<file path="src/rtl/instruction_fetch.sv">
// Fetch stage: owns the word-addressed PC, reads instruction memory combinationally and
// registers {pc, instruction} into an IF/ID slot handed to decode via valid/ready.
module instruction_fetch #(
  parameter int ADDR_W     = 32,
  parameter int DATA_W     = 32,
  parameter int RESET_PC   = 0,
  parameter int IMEM_DEPTH = 32,
  parameter int CNT_W      = 16
) (
  input  logic              clk,
  input  logic              rst,
  output logic [ADDR_W-1:0] pc_address,
  input  logic [DATA_W-1:0] instruction_set,
  input  logic              branch_taken,
  input  logic [ADDR_W-1:0] branch_target,
  input  logic              id_ready,
  output logic              if_valid,
  output logic [DATA_W-1:0] if_instr,
  output logic [ADDR_W-1:0] if_pc,
  output logic              halted,
  output logic [CNT_W-1:0]  fetch_count
);

  localparam logic [1:0] ST_BOOT  = 2'd0;
  localparam logic [1:0] ST_FETCH = 2'd1;
  localparam logic [1:0] ST_HALT  = 2'd2;

  localparam logic [ADDR_W-1:0] PC_RESET = ADDR_W'(RESET_PC);
  localparam logic [ADDR_W-1:0] PC_LAST  = ADDR_W'(IMEM_DEPTH - 1);
  localparam logic [ADDR_W-1:0] PC_LIMIT = ADDR_W'(IMEM_DEPTH);

  function automatic logic [CNT_W-1:0] sat_inc(input logic [CNT_W-1:0] c);
    return (&c) ? c : c + CNT_W'(1);
  endfunction

  logic [1:0]        state;
  logic [ADDR_W-1:0] pc_p0;
  logic [DATA_W-1:0] instr_p1;
  logic [ADDR_W-1:0] pc_p1;
  logic              vld_p1;
  logic [CNT_W-1:0]  cnt;
  logic              accept;
  logic              slot_free;

  assign accept    = vld_p1 & id_ready;
  assign slot_free = ~vld_p1 | id_ready;

  // p0: PC drives memory; p1: IF/ID register toward decode
  always_ff @(posedge clk or negedge rst) begin
    if (!rst) begin
      state    <= ST_BOOT;
      pc_p0    <= PC_RESET;
      instr_p1 <= '0;
      pc_p1    <= '0;
      vld_p1   <= 1'b0;
      cnt      <= '0;
    end else if (branch_taken) begin
      // Redirect flushes the slot regardless of decode readiness
      pc_p0  <= branch_target;
      vld_p1 <= 1'b0;
      state  <= (branch_target >= PC_LIMIT) ? ST_HALT : ST_FETCH;
    end else begin
      case (state)
        ST_BOOT: state <= ST_FETCH;
        ST_FETCH: begin
          if (slot_free) begin
            instr_p1 <= instruction_set;
            pc_p1    <= pc_p0;
            vld_p1   <= 1'b1;
            cnt      <= sat_inc(cnt);
            if (pc_p0 == PC_LAST) state <= ST_HALT;
            else                  pc_p0 <= pc_p0 + ADDR_W'(1);
          end
        end
        ST_HALT: if (accept) vld_p1 <= 1'b0;
        default: state <= ST_BOOT;
      endcase
    end
  end

  assign pc_address  = pc_p0;
  assign if_valid    = vld_p1;
  assign if_instr    = instr_p1;
  assign if_pc       = pc_p1;
  assign halted      = (state == ST_HALT);
  assign fetch_count = cnt;

endmodule

</file>
<file path="config.mk">
export PLATFORM = asap7
export DESIGN_NAME = instruction_fetch
export DESIGN_NICKNAME = d
export VERILOG_FILES = /design/src/rtl/instruction_fetch.sv
export SDC_FILE = /design/constraint.sdc
export NUM_CORES = 1
export LEC_CHECK = 0
export BUFFER_PORTS_ARGS = -buffer_cell BUFx4_ASAP7_75t_R
export CAP_MARGIN = 20
export CORE_ASPECT_RATIO = 1.2
export CORE_MARGIN = 1
export CORE_UTILIZATION = 41
export CORNER = BC
export CTS_BUF_LIST = BUFx8_ASAP7_75t_R
export CTS_CLUSTER_SIZE = 25
export DETAILED_ROUTE_END_ITERATION = 12
export HOLD_SLACK_MARGIN = 5.0
export PLACE_DENSITY = 0.68
export SYNTH_ARGS = -nofsm -noshare
export SYNTH_HDL_FRONTEND = slang
export SYNTH_SLANG_ARGS = --single-unit
</file>
<file path="constraint.sdc">
# times in ps, capacitances in fF
create_clock -name clk -period 290 [get_ports clk]
set_input_delay 29 -clock clk [delete_from_list [all_inputs] [get_ports clk]]
set_output_delay 29 -clock clk [all_outputs]
set_load 1 [all_outputs]
</file>
==> results.cfg, run 1 <==
[timing]
min_period_ps = 253
skew_ps = 3.55
worst_pin_slew_ps = 129
post-route-period-util_pct = 87.2
drv_slew = 0
setup_tns_ps = 0
finalHoldViolCount = 0
rsz0062_at_grt = false
max_freq_ghz = 3.96
relSlewSlack_pct = 59.7
fin_hold_ws_ps = 8.15
setup_viol = 0

[min_path]
min_to = pc_address[17]
hold_depth = 2
min_path_type = input port to flop
hold_start = branch_target[17]

[die]
die_area_um2 = 282
dieWidth_um = 15.5
ios = 182
fp.dieH_um = 18.2
num_rows = 59
core-area_um2 = 214
start_util_pct = 41.8

[logic_synthesis]
synth_top_area_share_pct = 48.7
yosys_most_used_dff = DFFASRHQNx1
synthAdderAreaFrac_pct = 0
netlist_area_um2 = 89.6
yosys_warnings = 1
synth_simple_gate_area_share_pct = 22.1
synth-xor-area-share_pct = 3.04
synth_comb_area_leader = simple AND/OR/NAND/NOR gates
synth_compound_area_share_pct = 17.4
yosys.cell_types.count = 31
synth_top_cells_by_area = DFFASRHQNx1 (49%), INVx1 (5.8%), AO21x1 (5.5%)
syn_inst = 634
yosysMostFrequentCell = INVx1
ys_ff_latch = 115
async_reset_ff_share_pct = 100
synth_largest_area_cell = DFFASRHQNx1
ys_top_cells_by_count = INVx1 (118), DFFASRHQNx1 (115), AO21x1 (56), AND2x2 (55), NAND2x1 (43)
syn_area_per_cell_um2 = 0.141
yosysSeqAreaShare_pct = 48.7

[clock_tree]
htreeDepth = 4
cts_setup_buffers = 0
clock_latency_ps = 47
cts_num_sinks = 115
cts-root-buf = BUFx8
cts_buffers = 17
cts_tree = done
cts.path.max_buffers = 2
path_clk_slew_ps = 12

[worst_setup_path]
r2r_end = pc_address[22]
worstRegToRegCells = 5
critPathLaunchType = flop
critPathRequiredTime_ps = 331
crit_start = pc_address[1]
end_kind = flop
crit_type = flop to flop
arrival_ps = 294
slowest_delay_ps = 54
worstReg2RegStart = pc_address[1]
cp_cell_sequence = OR5x2, OR3x1, OR4x1, OR5x1, OA211x2
cpMaxStageDelayCell = DFFASRHQNx1
cp_max_fo = 11
rrSetupSlack_ps = 37

[job]
timing.max_cap.violations = 0

[grt]
grt_pass1_wl_um = 3410
grt.m3_usage_pct = 19.4
m4_usage_pct = 3.08
grt_max_degree = 67
grt-ovfl-total = 0
grt_most_used_layer = M2
grt_pass1_vias = 6729
use_m2_pct = 20.7
grt_use_total_pct = 9.43

[detailed_routing]
wl_per_cell_um = 1.97
drtIter0Drc = 118
drt_wl_total_um = 2170
via_count = 7068
drc = 0
final_antenna_net_count = 0
avgViaCountPerCell = 6.39
first_pass_iters = 3

[placed_design]
dpl-instance-area_um2 = 115
dp_cells = 1022
place_hpwl_um = 1590
place_congestion = 0.566
portBuffers = 181

[layout]
nNetsFinal = 1043
area_growth_pct = 37.3
final_cell_count_no_fill = 1106
n_antenna_cell = 0
drive_gt1_share_pct = 41.6
fin_area_um2 = 123

[power_and_ir_drop]
power_leakage_nw = 64.7
powerDensity_nw_per_um2 = 11600
ir_drop_uv = 3200

[status]
outcome = finished clean
-- how the worst max path moves through the flow --
stage                                end  slack [ps]
final                     pc_address[22]          37
after global placement    pc_address[19]          44
after CTS                 pc_address[22]          41
after global routing      pc_address[22]          33
after detailed placement  pc_address[22]          43
after floorplan           pc_address[22]          60
-- stage by stage --
stage / total power (W) / setup slack (ps) / util (%)
floorplan: 0.000704 / 59.9 / -
CTS: 0.00144 / 40.5 / 57.4
global route: 0.00147 / 33.1 / 57.4
detailed placement: 0.000845 / 43.0 / 53.6
finish: 0.00143 / 37.2 / 57.4
global placement: 0.000844 / 43.8 / 53.6
-- power breakdown --
group | switching, W | total, W | internal (W)
Clock | 0.000261 | 0.000577 | 0.000316
Sequential | 0.0000405 | 0.000545 | 0.000504
Combinational | 0.000124 | 0.000306 | 0.000182
-- area by class of cell --
cell class	count	area (um^2)
fill	1165	91.2
sequential	115	43.6
multi-input combinational	365	38.1
timing repair buffer	243	23.3
inverter	118	5.16
tie	115	5.03
tap	118	3.44
clock buffer	19	3.32
clock inverter	13	1.01
-- repair_timing --
item	CTS	global route
gates resized for setup	0	0
hold endpoints to repair	51	1
hold buffers	51	1
-- placed cells by master, fill, tap and decap left out, drive strengths merged, types with 13 or more instances in the layout --
| cell type | count |
|---|---|
| NAND2 | 43 |
| OR5 | 17 |
| TIEHI | 115 |
| AND2 | 55 |
| DFFASRHQN | 115 |
| OR4 | 30 |
| OA21 | 39 |
| XNOR2 | 17 |
| BUF | 262 |
| INV | 131 |
| OR3 | 23 |
| NOR2 | 13 |
| AO21 | 56 |
-- worst max-delay path, delay by kind of cell (launching register included) --
| kind | cells | cell delay, ps |
|---|---|---|
| AND/OR/NAND/NOR | 4 | 163 |
| AO/OA/AOI/OAI | 1 | 28 |
| flip-flops | 1 | 54 |
-- sequential cells by signal, summed over array words and instances (netlist names) --
signal	cells
fetch_count	16
pc_address	32
state	2
if_valid	1
if_pc	32
if_instr	32
-- layer usage --
metal | share of wire, % | wire, um
M7 | 0 | 0
M6 | 0 | 0
M5 | 4.1 | 90
M4 | 9.2 | 199
M3 | 49 | 1070
M2 | 37 | 815
-- cell families (layout without fill, tap and decap cells) --
logic type | after synthesis | in the layout
buf+inv | 153 | 393
xor+xnor | 17 | 17
other cells | 1 | 115
compound gates | 138 | 138
flops | 115 | 115
simple gates | 210 | 210
Note: power is estimated with default switching activity, not from simulation.
==> run 2, diff against run 1 <==
--- a/config.mk
+++ b/config.mk
@@ -5,6 +5,7 @@
 export SDC_FILE = /design/constraint.sdc
 export NUM_CORES = 1
 export LEC_CHECK = 0
+export ABC_AREA = 1
 export BUFFER_PORTS_ARGS = -buffer_cell BUFx4_ASAP7_75t_R
 export CAP_MARGIN = 20
 export CORE_ASPECT_RATIO = 1.2
@@ -15,7 +16,7 @@
 export CTS_CLUSTER_SIZE = 25
 export DETAILED_ROUTE_END_ITERATION = 12
 export HOLD_SLACK_MARGIN = 5.0
-export PLACE_DENSITY = 0.68
+export PLACE_DENSITY = 0.67
 export SYNTH_ARGS = -nofsm -noshare
 export SYNTH_HDL_FRONTEND = slang
 export SYNTH_SLANG_ARGS = --single-unit
==> run 2 against run 1 <==
Net effect:
- design area up 12%
- setup slack better by 9.1 ps
- sequential cell count unchanged
- largest power group is now combinational cells
- highest routed layer unchanged
==> results.cfg, run 2 <==
[grt]
grt_max_degree = 63
grt_pass1_vias = 7301
grt_use_total_pct = 8.85
grt_pass1_wl_um = 3680
grt-ovfl-total = 0

[job]
timing.max_cap.violations = 0

[logic_synthesis]
synth_comb_area_leader = simple AND/OR/NAND/NOR gates
ys_top_cells_by_count = NOR2x1 (136), INVx1 (133), DFFASRHQNx1 (115), NAND2x1 (77), AO21x1 (73)
synth_top_area_share_pct = 41.8
netlist_area_um2 = 104
synthAdderAreaFrac_pct = 0
yosysSeqAreaShare_pct = 41.8
synth-xor-area-share_pct = 3.53
synth_compound_area_share_pct = 14.3
yosys.cell_types.count = 30
yosys_most_used_dff = DFFASRHQNx1
synth_simple_gate_area_share_pct = 32.1
synth_largest_area_cell = DFFASRHQNx1
synth_top_cells_by_area = DFFASRHQNx1 (42%), NOR2x1 (11%), NAND2x1 (6.5%)
ys_ff_latch = 115
syn_inst = 788
yosysMostFrequentCell = NOR2x1
syn_area_per_cell_um2 = 0.132
yosys_warnings = 1
async_reset_ff_share_pct = 100

[timing]
min_period_ps = 244
post-route-period-util_pct = 84.0
max_freq_ghz = 4.10
finalHoldViolCount = 0
skew_ps = 2.82
setup_viol = 0
relSlewSlack_pct = 66.2
rsz0062_at_grt = false
drv_slew = 0
setup_tns_ps = 0
worst_pin_slew_ps = 108

[die]
dieWidth_um = 16.6
fp.dieH_um = 19.5
num_rows = 64
core-area_um2 = 251
start_util_pct = 41.6
ios = 182
die_area_um2 = 323

[status]
outcome = finished clean

[layout]
layout_common_cells = BUFx4 (181), NOR2x1 (136), INVx1 (134)
n_antenna_cell = 0
nNetsFinal = 1196
n_fill_cell = 1387
drive_gt1_share_pct = 33.7
fin_area_um2 = 138
final_common_cell = BUFx4
area_growth_pct = 32.0

[clock_tree]
clock_latency_ps = 47
htreeDepth = 4
cts_tree = done
cts-root-buf = BUFx8
cts_buffers = 17
cts_resized = 0
path_clk_slew_ps = 11
cts.path.max_buffers = 2
cts_num_sinks = 115

[worst_setup_path]
worstRegToRegCells = 9
cp_max_fo = 6
critPathCapture = pc_address[20]
r2r_end = pc_address[20]
crit_type = flop to flop
worstReg2RegStart = pc_address[1]
critPathRequiredTime_ps = 322
arrival_ps = 276
rrSetupSlack_ps = 46
crit_start = pc_address[1]
end_kind = flop
critPathLaunchType = flop

[detailed_routing]
avgViaCountPerCell = 5.98
via_count = 7582
wl_per_cell_um = 1.81
final_antenna_net_count = 0
first_pass_iters = 3
drc = 0
drtIter0Drc = 145
drt_wl_total_um = 2290

[power_and_ir_drop]
ir_drop_uv = 4510
powerDensity_nw_per_um2 = 16300
power_leakage_nw = 70.6

[placed_design]
place_congestion = 0.556
portBuffers = 181
dpl-instance-area_um2 = 130
place_hpwl_um = 1810

[min_path]
min_path_type = input port to flop
==> run 2: cell types whose count changed in the layout (fill, tap and decap cells not counted), sizes merged, moves of 14 or more <==
cell	change
NOR2	+133
NAND2	+61
AOI21	+35
OA21	-32
OR4	-24
XOR2	+23
OR3	-22
INV	+19
AO21	+17
OAI21	+17
OR5	-17
XNOR2	-17
AND2	-14
NAND3	+14
==> run 2: timing repair <==
action                    CTS  global route
hold endpoints to repair   70             1
hold buffers               41             1
setup buffers               0             0
==> run 2: stage by stage <==
| step | power [W] | setup slack (ps) | util, % | cells | hold slack (ps) |
|---|---|---|---|---|---|
| 6_report | 0.00224 | 46.3 | 54.9 | 1267 | 10.6 |
| 5_1_grt | 0.00232 | 37.7 | 54.9 | 1267 | 8.65 |
| 3_3_place_gp | 0.00167 | 54.5 | 52.0 | 1195 | 38.3 |
| 3_5_place_dp | 0.00167 | 48.5 | 52.0 | 1195 | 38.8 |
| 4_1_cts | 0.00226 | 47.0 | 54.9 | 1266 | 5.85 |
| 2_1_floorplan | 0.00132 | 62.8 | - | 902 | 12.1 |
==> run 2: layer usage <==
| metal | part of all wire, % | global-route usage [%] | routed length, um |
|---|---|---|---|
| M7 | 0 | 0 | 0 |
| M5 | 4.9 | 3.26 | 112 |
| M2 | 38 | 19.3 | 863 |
| M3 | 50 | 18.1 | 1150 |
| M4 | 7.1 | 2.55 | 163 |
| M6 | 0 | 0 | 0 |
==> run 2: area by class of cell <==
class	instances	area, um^2	share of cell area [%]
Inverter	140	6.28	4.56
Clock buffer	20	3.50	2.54
Multi-Input combinational cell	505	52.2	37.9
Tap cell	128	3.73	2.71
Clock inverter	10	0.729	0.529
Timing Repair Buffer	234	22.7	16.5
Tie cell	115	5.03	3.65
Sequential cell	115	43.6	31.6
==> run 2: critical path, stage by stage, from the launching register on <==
cell	delay, ps
DFFASRHQNx1	57
NOR2x2	23
NAND2x2	22
NOR2x2	18
NAND2x2	20
NOR2x2	20
NAND2x2	17
XOR2x2	30
NAND2x2	8
NAND2x2	9
==> run 2: cells by family after synthesis <==
family | Yosys count
other cells | 1
flops | 115
xor+xnor | 23
buf+inv | 167
compound gates | 147
simple gates | 335
==> run 2: worst min-delay path by stage <==
| stage | from | slack [ps] | end | cells after the start |
|---|---|---|---|---|
| global placement | fetch_count[15] | 38 | fetch_count[15] | 1 |
| detailed placement | fetch_count[15] | 39 | fetch_count[15] | 1 |
| finish | branch_target[2] | 11 | pc_address[2] | 4 |
| floorplan | rst | 12 | fetch_count[0] | 0 |
| CTS | branch_target[31] | 6 | pc_address[31] | 3 |
| global route | instruction_set[24] | 9 | if_instr[24] | 3 |
==> run 2: report_power, final <==
group	switching [W]	internal (W)	leakage (nW)
clock network	0.000249	0.000325	3.53
logic	0.000356	0.000483	54.0
registers	0.000136	0.000691	13.1
